==> config.mk <==
export PLATFORM = asap7
export DESIGN_NAME = cache_mem_arbiter
export DESIGN_NICKNAME = d
export VERILOG_FILES = /design/src/rtl/cache_arb_pkg.sv /design/src/rtl/arb_pick.sv /design/src/rtl/cache_mem_arbiter.sv
export SDC_FILE = /design/constraint.sdc
export NUM_CORES = 1
export LEC_CHECK = 0
export ABC_AREA = 0
export BUFFER_PORTS_ARGS = -buffer_cell BUFx2_ASAP7_75t_R
export CAP_MARGIN = 20
export CELL_PAD_IN_SITES_DETAIL_PLACEMENT = 0
export CELL_PAD_IN_SITES_GLOBAL_PLACEMENT = 1
export CORE_MARGIN = 2
export CORE_UTILIZATION = 28
export CORNER = TC
export CTS_CLUSTER_DIAMETER = 10
export DETAILED_ROUTE_END_ITERATION = 8
export PLACE_DENSITY_LB_ADDON = 0.1
export SYNTH_ARGS = -nofsm -noshare
export SYNTH_HDL_FRONTEND = slang
export SYNTH_SLANG_ARGS = --single-unit
==> constraint.sdc <==
# times in ps, capacitances in fF
create_clock -name CPU_CLK -period 310 [get_ports CPU_CLK]
set_clock_uncertainty 20 [all_clocks]
set_input_delay 77.5 -clock CPU_CLK [delete_from_list [all_inputs] [get_ports CPU_CLK]]
set_output_delay 77.5 -clock CPU_CLK [all_outputs]
set_load 5 [all_outputs]
==> src/rtl/cache_arb_pkg.sv <==
// ---------------------------------------------------------------------------
// cache_arb_pkg
// Shared types for the cache/main-memory arbiter.
//   arb_state_e : arbiter FSM states (IDLE, XFER, DONE)
//   OWNER_I/D   : encoding of the Owner output / last-owner flop
// ---------------------------------------------------------------------------
package cache_arb_pkg;

    typedef enum logic [1:0] {
        ARB_IDLE = 2'd0,
        ARB_XFER = 2'd1,
        ARB_DONE = 2'd2
    } arb_state_e;

    localparam logic OWNER_I = 1'b0;
    localparam logic OWNER_D = 1'b1;

    // Mask that clears the byte offset plus the word-in-line index bits.
    function automatic logic [31:0] line_base_mask(input int cnt_w);
        return ~((32'd1 << (cnt_w + 2)) - 32'd1);
    endfunction

endpackage

==> src/rtl/arb_pick.sv <==
// ---------------------------------------------------------------------------
// arb_pick
// Combinational winner select between the I-cache and D-cache requesters.
// Build option: ARB_ROUND_ROBIN_EN
//   defined   : a tie goes to the side not granted last (i_last_owner)
//   undefined : fixed priority, D over I; i_last_owner port is absent
// Ports:
//   i_last_owner : side granted most recently (round-robin build only)
//   i_ireq       : I-side request
//   i_dreq       : D-side request
//   o_valid      : at least one request present
//   o_owner      : winning side (OWNER_I / OWNER_D)
// ---------------------------------------------------------------------------
module arb_pick
    import cache_arb_pkg::*;
(
`ifdef ARB_ROUND_ROBIN_EN
    input  logic i_last_owner,
`endif
    input  logic i_ireq,
    input  logic i_dreq,
    output logic o_valid,
    output logic o_owner
);

    always_comb begin
        o_valid = i_ireq | i_dreq;
        o_owner = OWNER_I;
`ifdef ARB_ROUND_ROBIN_EN
        if (i_ireq && i_dreq) begin
            o_owner = ~i_last_owner;
        end else if (i_dreq) begin
            o_owner = OWNER_D;
        end
`else
        if (i_dreq) begin
            o_owner = OWNER_D;
        end
`endif
    end

endmodule

==> src/rtl/cache_mem_arbiter.sv <==
// ---------------------------------------------------------------------------
// cache_mem_arbiter
// Shares the single main-memory port between the I-cache refill path and the
// D-cache refill/writeback path. One owner at a time runs a LINE_WORDS burst;
// every word is handed over with a MemReq/MemAck handshake.
// Build option: ARB_ROUND_ROBIN_EN (round-robin tie break, see arb_pick).
// Ports:
//   CPU_CLK, CPU_RST            : clock, synchronous active-high reset
//   IReq/IAddr                  : I-side line read request (held to IDone)
//   IRdData/IRdValid/IDone      : I-side refill words and completion pulse
//   DReq/DWe/DAddr/DWrData      : D-side line read/write request (held to DDone)
//   WordIdx/DWrReady            : current word index, write word consumed
//   DRdData/DRdValid/DDone      : D-side refill words and completion pulse
//   MemReq/MemWe/MemAddr/MemWrData/MemAck/MemRdData : memory word port
//   Busy/Owner                  : burst in progress / owning side
//   o_dbg_state                 : current FSM state
// ---------------------------------------------------------------------------
module cache_mem_arbiter
    import cache_arb_pkg::*;
#(
    parameter int LINE_WORDS = 8,
    parameter int CNT_W      = $clog2(LINE_WORDS)
) (
    input  logic             CPU_CLK,
    input  logic             CPU_RST,
    input  logic             IReq,
    input  logic [31:0]      IAddr,
    output logic [31:0]      IRdData,
    output logic             IRdValid,
    output logic             IDone,
    input  logic             DReq,
    input  logic             DWe,
    input  logic [31:0]      DAddr,
    input  logic [31:0]      DWrData,
    output logic [CNT_W-1:0] WordIdx,
    output logic             DWrReady,
    output logic [31:0]      DRdData,
    output logic             DRdValid,
    output logic             DDone,
    output logic             MemReq,
    output logic             MemWe,
    output logic [31:0]      MemAddr,
    output logic [31:0]      MemWrData,
    input  logic             MemAck,
    input  logic [31:0]      MemRdData,
    output logic             Busy,
    output logic             Owner,
    output logic [1:0]       o_dbg_state
);

    localparam logic [31:0] BASE_MASK = line_base_mask(CNT_W);
    localparam logic [CNT_W-1:0] LAST_IDX = CNT_W'(LINE_WORDS - 1);

    arb_state_e       r_state;
    arb_state_e       w_state_nxt;
    logic [CNT_W-1:0] r_word_idx;
    logic             r_owner;
    logic             r_we;
    logic [31:0]      r_base;

    logic             w_pick_valid;
    logic             w_pick_owner;
    logic             w_xfer;
    logic             w_beat;
    logic [31:0]      w_offset;

    // ------------------------------------------------------------------
    // Winner select
    // ------------------------------------------------------------------
`ifdef ARB_ROUND_ROBIN_EN
    logic r_last_owner;

    always_ff @(posedge CPU_CLK) begin
        if (CPU_RST) begin
            r_last_owner <= OWNER_I;
        end else if (r_state == ARB_IDLE && w_pick_valid) begin
            r_last_owner <= w_pick_owner;
        end
    end

    arb_pick u_pick (
        .i_last_owner (r_last_owner),
        .i_ireq       (IReq),
        .i_dreq       (DReq),
        .o_valid      (w_pick_valid),
        .o_owner      (w_pick_owner)
    );
`else
    arb_pick u_pick (
        .i_ireq  (IReq),
        .i_dreq  (DReq),
        .o_valid (w_pick_valid),
        .o_owner (w_pick_owner)
    );
`endif

    // ------------------------------------------------------------------
    // State register, grant latches and word counter
    // ------------------------------------------------------------------
    always_ff @(posedge CPU_CLK) begin
        if (CPU_RST) begin
            r_state    <= ARB_IDLE;
            r_word_idx <= '0;
            r_owner    <= OWNER_I;
            r_we       <= 1'b0;
            r_base     <= '0;
        end else begin
            r_state <= w_state_nxt;
            case (r_state)
                ARB_IDLE: begin
                    if (w_pick_valid) begin
                        r_owner    <= w_pick_owner;
                        r_we       <= (w_pick_owner == OWNER_D) ? DWe : 1'b0;
                        r_base     <= ((w_pick_owner == OWNER_D) ? DAddr : IAddr) & BASE_MASK;
                        r_word_idx <= '0;
                    end
                end
                ARB_XFER: begin
                    // Power-of-2 line: the natural counter wrap lands on 0
                    // exactly when the last word is acked.
                    if (MemAck) begin
                        r_word_idx <= r_word_idx + CNT_W'(1);
                    end
                end
                default: ;
            endcase
        end
    end

    // ------------------------------------------------------------------
    // Next state
    // ------------------------------------------------------------------
    always_comb begin
        w_state_nxt = r_state;
        case (r_state)
            ARB_IDLE: if (w_pick_valid) w_state_nxt = ARB_XFER;
            ARB_XFER: if (MemAck && r_word_idx == LAST_IDX) w_state_nxt = ARB_DONE;
            ARB_DONE: w_state_nxt = ARB_IDLE;
            default:  w_state_nxt = ARB_IDLE;
        endcase
    end

    // ------------------------------------------------------------------
    // Outputs
    // Handshake: in XFER, MemReq/MemWe/MemAddr/MemWrData are held stable
    // until the cycle MemAck is high; that cycle the word transfers, the
    // owner's RdValid (read) or DWrReady (write) pulses alongside it, and
    // the index advances on the following edge. No MemAck timeout.
    // ------------------------------------------------------------------
    assign w_xfer   = (r_state == ARB_XFER);
    assign w_beat   = w_xfer & MemAck;
    assign w_offset = {{(30 - CNT_W){1'b0}}, r_word_idx, 2'b00};

    always_comb begin
        MemReq    = w_xfer;
        MemWe     = w_xfer & r_we;
        MemAddr   = w_xfer ? (r_base + w_offset) : 32'd0;
        MemWrData = (w_xfer && r_we && r_owner == OWNER_D) ? DWrData : 32'd0;

        IRdValid  = w_beat & ~r_we & (r_owner == OWNER_I);
        DRdValid  = w_beat & ~r_we & (r_owner == OWNER_D);
        DWrReady  = w_beat &  r_we & (r_owner == OWNER_D);
        IRdData   = IRdValid ? MemRdData : 32'd0;
        DRdData   = DRdValid ? MemRdData : 32'd0;

        IDone     = (r_state == ARB_DONE) & (r_owner == OWNER_I);
        DDone     = (r_state == ARB_DONE) & (r_owner == OWNER_D);
    end

    assign WordIdx     = r_word_idx;
    assign Busy        = (r_state != ARB_IDLE);
    assign Owner       = r_owner;
    assign o_dbg_state = r_state;

endmodule

# Word-level counts from Yosys, hierarchy flattened
# Index checks and enable logic that the tools add are counted.
[classes]
add_sub_neg = 2
n_mul = 0
div = 0
magnitude_cmp = 0
n_eq_ne = 6
n_shift = 0
n_mux = 13
bitwise_logic = 12
reduce_logical = 9
[ops]
columns = ["cell", "n"]
rows = [
  ["$mux W32", 5],
  ["$add A32 B5 Y32", 1],
  ["$and A1 B1 Y1", 9],
  ["$mux W3", 2],
  ["$pmux W3 S2", 1],
  ["$mux W2", 2],
  ["$ne A2 B1 Y1 const B", 2],
  ["$pmux W2 S2", 1],
  ["$reduce_and A2 Y1", 2],
  ["$reduce_bool A2 Y1", 2],
  ["$add A3 B1 Y3 const B", 1],
  ["$eq A3 B3 Y1 const B", 1],
  ["$logic_and A1 B1 Y1", 3],
  ["$reduce_and A3 Y1", 1],
  ["$eq A2 B1 Y1 const B", 1],
  ["$eq A2 B2 Y1 const B", 1],
  ["$logic_not A2 Y1", 1],
  ["$mux W1", 2],
  ["$ne A2 B2 Y1 const B", 1],
  ["$not A1 Y1", 2],
  ["$or A1 B1 Y1", 1],
]
[word_totals]
register_bits = 34
latchBits = 0
ramBits = 0
romBits = 0
in_bits = 134
output_inout_bits = 142
word_cells = 47
mem_count = 0

# Logic depth before layout (Yosys ltp)
# Gate-level depths: netlist of the first run.
[logic_depth]
word_depth = 5
depth_mapped = 7
mapped_depth_nobuf = 5

# Hierarchy
# A second synthesis of the first run with hierarchy kept.
[unflattened]
hier_cells = 347
area_unflattened_um2 = 39.541
[by_module_without_submodules]
columns = ["module", "n_inst", "cells_each", "area_per_inst_um2", "seq_area_each_um2"]
rows = [
  ["cache_mem_arbiter", 1, 345, 39.293, 9.914],
  ["arb_pick", 1, 2, 0.248, 0.000],
]

# Worst setup path after synthesis of the first run
# OpenSTA, ideal clock, no wires.
[synth_path]
path_kind = "register -> output"
from = "register r_state[0], in the netlist o_dbg_state[0]"
to = "output DRdData[13]"
arrival_ps = 225.8
required_ps = 212.5
path_slack_ps = -13.3
stages_incl_launch_ff = 8
cell_sequence = "DFFHQNx1 BUFx6f INVx8 NAND2x2 INVx4 AND4x2 BUFx6f AND2x2"
[synth_between]
elab_chain_len = 5
[synth_rtl]
columns = ["element", "line", "text"]
rows = [
  ["start, declared", "cache_mem_arbiter.sv:54", "arb_state_e r_state;"],
  ["start signal, assigned", "cache_mem_arbiter.sv:108", "r_state <= w_state_nxt;"],
  ["$eq A2 B1 Y1", "cache_mem_arbiter.sv:150", "assign w_xfer = (r_state == ARB_XFER);"],
  ["named net MemReq", "cache_mem_arbiter.sv:40", "output logic MemReq,"],
  ["$and A1 B1 Y1", "cache_mem_arbiter.sv:151", "assign w_beat = w_xfer & MemAck;"],
  ["$and A1 B1 Y1 (2 in a row)", "cache_mem_arbiter.sv:161", "DRdValid = w_beat & ~r_we & (r_owner == OWNER_D);"],
  ["named net DRdValid", "cache_mem_arbiter.sv:38", "output logic DRdValid,"],
  ["$mux W32", "cache_mem_arbiter.sv:164", "DRdData = DRdValid ? MemRdData : 32'd0;"],
  ["end, declared", "cache_mem_arbiter.sv:37", "output logic [31:0] DRdData,"],
]
# The timed path passes the listed nets, and every way through them passes these cells.

# Worst setup path after layout of the first run
[layout_path]
from = "register r_state[0], in the netlist o_dbg_state[0]"
to = "output DRdData[29]"
[layout_between]
elab_chain_len = 5
[layout_rtl]
columns = ["element", "line"]
rows = [
  ["$eq A2 B1 Y1", "cache_mem_arbiter.sv:150"],
  ["$and A1 B1 Y1", "cache_mem_arbiter.sv:151"],
  ["$and A1 B1 Y1 (2 in a row)", "cache_mem_arbiter.sv:161"],
  ["$mux W32", "cache_mem_arbiter.sv:164"],
]
# Every way passes these cells.

==> flow_summary.ini, run 1 <==
[logic_synthesis]
syn_area_um2 = 40.5
ys_seq_area_share_pct = 24.5
synth_xor_area_share_pct = 0
synth.distinct_cells = 28
ys_ff_latch = 34
synth-compound-area-share_pct = 23.0
synth-simple-area-share_pct = 40.8
avgSynthCellArea_um2 = 0.118
syn_inst = 343
yosys_warnings = 1
synth_fa_ha_area_share_pct = 0
synth_comb_area_leader = simple AND/OR/NAND/NOR gates

[pwr]
p_leak_nw = 93.3
p_total_mw = 0.400
peakVddDrop_mv = 2.09
powerDensity_nw_per_um2 = 5520

[place]
portBuffers = 263
place_inst = 682
post-place-ws_ps = -22.2
gp_congestion = 0.562
dp.final_hpwl_mm = 1.34

[sta]
fmax_mhz = 2580
fin_setup_tns_ps = -8108
hold_slack_ps = 29.7
slew_headroom_pct = 71.4
hold_viol_final = 0
rsz0062_at_grt = yes
slew_violations = 0
tightest_slew_ps = 91.5
setup_viol = 132
finalCriticalPeriod_ps = 388
finalWorstSetupSlack_ps = -78.0
fin_crit_sh_pct = 125

[clock_tree]
cts.clk_slew.worst_paths_ps = 20
hold_buffers = 0
cts_tree = built
clock_path_buffers = 2
clock-sinks = 34
clk_latency_ps = 53
cts_max_level = 2
numCtsBuffers = 5
cts-root-buf = BUFx4

[run_status]
violations = negative setup slack
status = finished with violations

[hold_path]
hold-path-endpoint = o_dbg_state[0]
hold_path.startpoint = CPU_RST
worstHoldPathCells = 2
min_path_type = primary input to register

[finish]
layout_common_cells = BUFx2, BUFx6f, AND2x4
antennaDiodeCount = 0
layout.cells.non_filler = 707
drive_gt1_share_pct = 72.0
layout.nets = 756
syn2layout_area_growth_pct = 79.2
layout_commonest_cell = BUFx2

[route]
dr_total_vias = 4132
routed_wl_mm = 1.74
wire_per_inst_um = 2.47
route.top_layer_used = M5
viasPerCell = 5.84
first_iter_violations = 36
firstDrtPassIters = 4
drt.antenna.violating_nets = 0
dr_wl_m3_um = 686
wl_m2_um = 626
wl_m4_um = 279
drcViolationCount = 0

[grt]
grt_max_degree = 31
overflow = 0
grt_pass1_vias = 3933
grt_pass1_wl_mm = 2.51
grt_usage_pct = 7.77

[critical_path]
r2r_setup_slack_ps = 12
worstSetupStartpointType = register
worstSetupPathType = register to output port
r2r_start = o_dbg_state[1]
rr_endpoint = r_we
end_kind = output port
arrival_ps = 290
rr_worst_depth = 9
crit_fanout = 8
required_ps = 213

[die]
io_pins = 276
initial_utilization_pct = 29.2
fp.dieH_um = 16.0
fp.dieW_um = 16.0
rows = 43
dieArea_um2 = 257
core-area_um2 = 139

[run]
maxCapViolCount = 0
==> cell type report <==
type	instances	area (um2)
multi-input cells	242	28.4
repair buffers	300	29.1
well taps	86	2.51
tie cells	2	0.0875
flip-flops and latches	34	9.93
inverters	37	1.82
clock buffers	6	0.627
fillers	734	66.0
==> cell families (layout without fill, tap and decap cells) <==
| logic type | Yosys count | in the layout |
|---|---|---|
| AO/OA/AOI/OAI | 67 | 68 |
| buffers and inverters | 67 | 343 |
| flip-flops | 34 | 34 |
| other | 1 | 2 |
| AND/OR/NAND/NOR | 174 | 174 |
==> flip-flops by register name (all words and copies together) (netlist names) <==
signal,cells
Owner,1
WordIdx,3
o_dbg_state,2
r_base,27
r_we,1
==> worst max-delay path by stage <==
stage	start	to	cells past startpoint	slack [ps]
after global placement	o_dbg_state[0]	IRdData[12]	7	-22
after global routing	o_dbg_state[0]	IRdData[18]	7	-85
after CTS	o_dbg_state[0]	DRdData[15]	7	-77
after detailed placement	o_dbg_state[0]	IRdData[1]	7	-22
after floorplan	o_dbg_state[0]	DRdData[13]	7	-11
final	o_dbg_state[0]	DRdData[29]	7	-78
==> per-stage QoR <==
stage | util, % | cell area [um2]
after floorplan | - | 41.5
after global placement | 44.9 | 62.3
after detailed placement | 44.9 | 62.3
after CTS | 51.6 | 71.4
after global routing | 52.4 | 72.5
final | 52.4 | 72.5
==> worst max-delay path, stage by stage, from the launching register on <==
cell and delay [ps]:
DFFHQNx2 76, INVx8 13, NAND2x2 12, INVx4 10, AND4x2 52, BUFx6f 30, AND2x4 21, BUFx6f 18
==> layer usage <==
layer | up-vias | global-route usage, %
M1 | 1665 | -
M2 | 2010 | 14.8
M3 | 340 | 13.3
M4 | 117 | 6.44
M5 | 0 | 4.09
M6 | 0 | 0
M7 | - | 0
==> cell usage after synthesis <==
| cell type | instances | area share, % |
|---|---|---|
| BUFx4f | 1 | 0.29 |
| INVx4 | 2 | 0.43 |
| DFFHQNx1 | 34 | 24 |
| OR5x1 | 1 | 0.29 |
| AO32x1 | 2 | 0.58 |
| OA21x2 | 2 | 0.50 |
| AND3x1 | 9 | 1.9 |
| OA211x2 | 28 | 8.1 |
| TIELOx1 | 1 | 0.11 |
| BUFx3 | 10 | 2.2 |
| AND4x1 | 1 | 0.25 |
| AND2x2 | 82 | 18 |
| AOI21x1 | 1 | 0.29 |
| OR2x2 | 1 | 0.22 |
| AND4x2 | 2 | 0.58 |
| INVx8 | 1 | 0.36 |
| AND5x1 | 1 | 0.29 |
| BUFx6f | 7 | 2.5 |
| NAND2x1 | 27 | 5.8 |
| INVx1 | 34 | 3.7 |
| BUFx2 | 12 | 2.2 |
| AND2x4 | 19 | 6.8 |
| AO21x1 | 4 | 0.86 |
| AOI211x1 | 28 | 12 |
| OR3x1 | 1 | 0.22 |
| OAI21x1 | 2 | 0.58 |
| NOR2x1 | 29 | 6.3 |
| NAND2x2 | 1 | 0.36 |
==> report_power, final <==
part	internal [mW]	switching (mW)	leakage, nW	total [mW]
registers	0.142	0.00843	7.73	0.150
logic	0.0871	0.0859	84.8	0.173
clock network	0.0352	0.0416	0.733	0.0768
==> repair_timing <==
action                     in CTS  in global routing
setup buffers                   8                  4
gates cloned                    8                  1
setup endpoints to repair     134                140
pin swaps                      22                 13
resized for setup             264                 35
Power figures use the tool's default switching activity.
==> run 2: changes to the inputs <==
--- a/config.mk
+++ b/config.mk
@@ -15,6 +15,7 @@
 export CORNER = TC
 export CTS_CLUSTER_DIAMETER = 10
 export DETAILED_ROUTE_END_ITERATION = 8
+export MAX_ROUTING_LAYER = M5
 export PLACE_DENSITY_LB_ADDON = 0.1
 export SYNTH_ARGS = -nofsm -noshare
 export SYNTH_HDL_FRONTEND = slang
==> run 2 against run 1 <==
Net effect:
- first-iteration DRC count up 69%
- the flow still finishes with violations (negative setup slack)
- via count up 0.15%
- largest cell class unchanged
- maximum frequency down 0.43%
- critical endpoint is now DRdData[14]
- worst hold slack better by 0.31 ps
- highest routed layer unchanged
- register-to-register slack better by 5 ps
==> flow_summary.ini, run 2 (synthesized netlist as in run 1, its figures left out) <==
[clock_tree]
clk_latency_ps = 54
clock_path_buffers = 2
numCtsBuffers = 5
cts.clk_slew.worst_paths_ps = 21
cts_max_level = 2
cts_tree = built
clock-sinks = 34
cts-root-buf = BUFx4

[place]
gp_congestion = 0.622
placed_cell_area_um2 = 62.3
dp.final_hpwl_mm = 1.33
portBuffers = 263

[grt]
grt_max_degree = 34
grt_usage_pct = 9.87
grt_pass1_wl_mm = 2.45
overflow = 0
grt_pass1_vias = 4055

[pwr]
powerDensity_nw_per_um2 = 5760
p_leak_nw = 94.9
peakVddDrop_mv = 1.91

[critical_path]
required_ps = 213
cp_slowest_cell = DFFHQNx2
end_kind = output port
cp_common_cell = BUFx6f
arrival_ps = 292
crit_fanout = 8
worstSetupStartpointType = register
crit_chain = INVx8, NAND2x2, INVx4, AND4x2, BUFx6f, AND2x4, BUFx6f
critPathTopFamily = simple AND/OR/NAND/NOR gates
worstSetupPathType = register to output port
cpPeakStageDelay_ps = 77
cp_num_buf_inv = 4

[sta]
setup_viol = 134
rsz0062_at_grt = yes
fin_setup_tns_ps = -8320
hold_viol_final = 0
slew_headroom_pct = 66.8
fin_crit_sh_pct = 126
slew_violations = 0
finalWorstSetupSlack_ps = -79.6
finalCriticalPeriod_ps = 390
fmax_mhz = 2570
tightest_slew_ps = 106

[route]
first_iter_violations = 61
firstDrtPassIters = 3
dr_total_vias = 4138
wire_per_inst_um = 2.44
viasPerCell = 5.85
routed_wl_mm = 1.73
drt.antenna.violating_nets = 0
drcViolationCount = 0

[finish]
drive_gt1_share_pct = 72.0
final.fill_count = 713
layout_commonest_cell = BUFx2
regArea_um2 = 9.93
multi_input_area_um2 = 28.5
post-route-cell-area_um2 = 73.3
syn2layout_area_growth_pct = 81.0
top_register = r_base
largest_register_ffs = 27
antennaDiodeCount = 0
layout_common_cells = BUFx2, BUFx6f, BUFx3
layout.nets = 754

[run]
maxCapViolCount = 0

[die]
initial_utilization_pct = 29.2
core-area_um2 = 139
io_pins = 276
rows = 43
fp.dieW_um = 16.0
fp.dieH_um = 16.0
dieArea_um2 = 257

[run_status]
status = finished with violations
violations = negative setup slack

[hold_path]
min_path_type = primary input to register
[run 2: changes by cell type in the layout (fill, tap and decap cells not counted)]
cell	change
BUFx2	-23
BUFx3	+20
AND2x2	-1
AND2x4	+1
BUFx10	+1
BUFx12f	+1
BUFx4f	+1
INVx2	-1
INVx3	+1
[run 2: worst paths after layout]
check	start	end	slack (ps)	depth (start not counted)
hold / removal	CPU_RST	o_dbg_state[0]	30	2
setup reg to reg	o_dbg_state[0]	r_base[8]	17	7
hold reg to reg	r_base[23]	r_base[23]	40	1
setup / recovery	o_dbg_state[0]	DRdData[14]	-80	7
[run 2: through the flow]
stage / std cells / total power, mW / hold WS (ps) / setup WS, ps / util (%)
2_1_floorplan: 344 / 0.248 / 38.6 / -10.7 / -
3_3_place_gp: 682 / 0.301 / 40.1 / -21.8 / 44.9
3_5_place_dp: 682 / 0.301 / 39.9 / -23.5 / 44.9
4_1_cts: 703 / 0.420 / 30.4 / -77.9 / 51.8
5_1_grt: 707 / 0.437 / 31.2 / -86.8 / 52.9
6_report: 707 / 0.422 / 30.0 / -79.6 / 52.9
[run 2: worst register-to-register path, delay by kind of cell, from the launching register on]
family	cells	stage delay (ps)
AO/OA/AOI/OAI	3	97
flip-flops	1	77
buffers and inverters	3	66
AND/OR/NAND/NOR	1	21
[run 2: area by class of cell]
class | instances | share of cell area, %
Inverter | 37 | 2.51
Tap cell | 86 | 3.42
Tie cell | 2 | 0.119
Sequential cell | 34 | 13.6
Timing Repair Buffer | 298 | 40.3
Multi-Input combinational cell | 242 | 38.9
Clock buffer | 8 | 1.23
[run 2: power by group]
group	leakage, nW	internal [mW]	switching, mW
clock network	1.11	0.0516	0.0446
registers	7.73	0.142	0.00857
logic	86.1	0.0894	0.0863
total	94.9	0.283	0.139
[run 2: layer usage]
layer  wire length [um]  part of all wire [%]  global-route usage [%]  vias to the layer above
M1                    -                     -                       -                     1663
M2                  643                    37                    15.2                     2032
M3                  696                    40                    13.2                      326
M4                  244                    14                    5.36                      117
M5                  141                   8.2                    3.81                        0
M6                    0                     0                       -                        0
M7                    0                     0                       -                        -
[run 2: what timing repair did]
item,4_1_cts,5_1_grt
cloned,6,3
setup buffers,8,5
resized for setup,288,42
setup endpoints to repair,134,150
hold buffers,0,0
pin swaps,16,20
==> run 3: changes to the inputs <==
--- a/config.mk
+++ b/config.mk
@@ -5,7 +5,8 @@
 export SDC_FILE = /design/constraint.sdc
 export NUM_CORES = 1
 export LEC_CHECK = 0
-export ABC_AREA = 0
+export ABC_AREA = 1
+export ABC_CLOCK_PERIOD_IN_PS = 310
 export BUFFER_PORTS_ARGS = -buffer_cell BUFx2_ASAP7_75t_R
 export CAP_MARGIN = 20
 export CELL_PAD_IN_SITES_DETAIL_PLACEMENT = 0
==> run 3 against run 2 <==
Net effect:
- the run still ends with negative setup slack unresolved
- sequential power grew 8%
- utilization down 2.2 points
- count of clock-buffer cells in the layout did not move
- synthesized area grew 2.0%
- sequential cell count is the same
- final area down 0.96%
- worst hold slack worse by 9.3 ps
- routed wire length is 7.8% lower
- largest power group unchanged
==> flow_summary.ini, run 3 <==
[finish]
final_util_pct = 50.7
layout_commonest_cell = BUFx2
syn2layout_area_growth_pct = 75.8
top_register = r_base
antennaDiodeCount = 0
drive_gt1_share_pct = 73.5
layout.nets = 760
largest_register_ffs = 27
layout_common_cells = BUFx2, BUFx6f, AND2x4, AND2x2, NOR2x1

[clock_tree]
hold_buffers = 0
clock_path_buffers = 2
cts_tree = built
cts-root-buf = BUFx4
cts.clk_slew.worst_paths_ps = 20
cts_max_level = 2
clk_latency_ps = 54
clock-sinks = 34
numCtsBuffers = 5

[sta]
slew_headroom_pct = 77.9
tightest_slew_ps = 70.7
rsz0062_at_grt = yes
hold_viol_final = 0
fmax_mhz = 2680
slew_violations = 0
fin_crit_sh_pct = 121
setup_viol = 132
hold_slack_ps = 20.7
finalWorstSetupSlack_ps = -63.6
finalCriticalPeriod_ps = 374

[place]
gp_congestion = 0.621
portBuffers = 263
dp.final_hpwl_mm = 1.33

[pwr]
powerDensity_nw_per_um2 = 6560
peakVddDrop_mv = 2.01
p_leak_nw = 93.2

[route]
viasPerCell = 5.68
drt.antenna.violating_nets = 0
drcViolationCount = 0
first_iter_violations = 48
firstDrtPassIters = 4
wire_per_inst_um = 2.23
routed_wl_mm = 1.59
dr_total_vias = 4061

[die]
core-area_um2 = 143
fp.dieW_um = 16.1
fp.dieH_um = 16.1
initial_utilization_pct = 28.9
rows = 44
dieArea_um2 = 261
io_pins = 276

[logic_synthesis]
synth_area_leaders = DFFHQNx1, AND2x2, AOI21x1, NOR2x1, OA21x2
yosys_warnings = 1
ys_ff_latch = 34
synth_commonest_cells = AND2x2, NOR2x1, DFFHQNx1
syn_area_um2 = 41.3
ys_seq_area_share_pct = 24.0
synth.distinct_cells = 25
synth.most_common_cell = AND2x2
avgSynthCellArea_um2 = 0.116
synth.largest_area_cell = DFFHQNx1
synth_top_area_share_pct = 24.0
synthArstFlopShare_pct = 0
synthFlopType = DFFHQNx1
syn_inst = 355

[critical_path]
worstSetupStartpointType = register
cpPeakStageDelay_ps = 71
r2r_setup_slack_ps = 48
worstSetupPathType = register to output port
crit_end = MemAddr[2]
cp_num_buf_inv = 4
r2r_start = o_dbg_state[0]
end_kind = output port
critPathLaunch = o_dbg_state[1]
critPathTopFamily = buffers and inverters
crit_chain = BUFx3, NAND2x2, BUFx6f, BUFx16f, NOR2x1, BUFx2
path_depth = 6
rr_endpoint = r_base[11]
crit_fanout = 17
arrival_ps = 276
rr_worst_depth = 6
required_ps = 213
cp_slowest_cell = DFFHQNx2

[grt]
overflow = 0
grt_max_degree = 39
grt_pass1_vias = 4177
grt_usage_pct = 9.15
grt_pass1_wl_mm = 2.33

[run_status]
status = finished with violations
violations = negative setup slack

[run]
maxCapViolCount = 0

[hold_path]
min_path_type = primary input to register
## run 3: changes by cell type after synthesis, sizes merged, moves of 14 or more
cell    before  now
AND3         9   36
AO21         4   29
AOI21        1   32
AOI211      28    0
INV         37   11
NAND2       28   10
NOR2        29   43
OA21         2   29
OA211       28    0
## run 3: worst min-delay path by stage
stage / start / endpoint / slack, ps / depth (start not counted)
finish: CPU_RST / o_dbg_state[0] / 21 / 2
CTS: CPU_RST / o_dbg_state[0] / 19 / 2
floorplan: r_base[10] / r_base[10] / 49 / 2
global placement: r_base[19] / r_base[19] / 51 / 2
detailed placement: r_base[24] / r_base[24] / 51 / 2
global route: CPU_RST / WordIdx[1] / 19 / 2
## run 3: final cells by class
class | instances | area [um2]
Fill cell | 796 | 70.5
Inverter | 11 | 0.612
Timing Repair Buffer | 297 | 28.5
Tie cell | 2 | 0.0875
Sequential cell | 34 | 9.93
Clock buffer | 8 | 0.773
Multi-Input combinational cell | 275 | 30.0
Tap cell | 88 | 2.57
## run 3: kinds of logic (layout without fill, tap and decap cells)
logic type             after synthesis  after routing  synth area share [%]
other                                1              2                 0.106
flip-flops                          34             34                  24.0
buffers and inverters               45            316                  9.86
AND/OR/NAND/NOR                    184            184                  43.4
AO/OA/AOI/OAI                       91             91                  22.6
## run 3: per-layer routing
layer	vias to the layer above	GRT usage, %	wire length (um)
M7	-	-	0
M6	0	-	0
M5	0	4.03	163
M4	138	4.62	212
M3	300	12.5	635
M2	1938	13.6	580
M1	1685	-	-
## run 3: report_power, final
part | switching, mW | internal, mW | total [mW] | leakage (nW)
Sequential | 0.0128 | 0.149 | 0.162 | 7.74
Clock | 0.0423 | 0.0413 | 0.0836 | 0.870
Combinational | 0.116 | 0.113 | 0.230 | 84.6
Total | 0.171 | 0.304 | 0.476 | 93.2
## run 3: repair_timing
item	in CTS	in global routing
pin swaps	2	2
setup buffers	3	2
endpoints found under the setup margin	134	135
gates cloned	4	1
resized for setup	129	111
## run 3: worst register-to-register path: cells and delay by family (launching register included)
kind            cells  stage delay (ps)
buf+inv             3               82
flops               1               62
compound gates      1               46
simple gates        2               42
## run 3: metrics by stage
stage	total power [mW]	setup slack, ps	setup TNS (ps)	std cells	instance area, um2
floorplan	0.314	-7.89	-359	356	42.9
global placement	0.372	-42.3	-2461	697	64.0
detailed placement	0.373	-43.5	-2524	697	64.0
CTS	0.471	-66.5	-7588	712	68.8
global route	0.495	-75.3	-8770	715	72.6
finish	0.476	-63.6	-7299	715	72.6
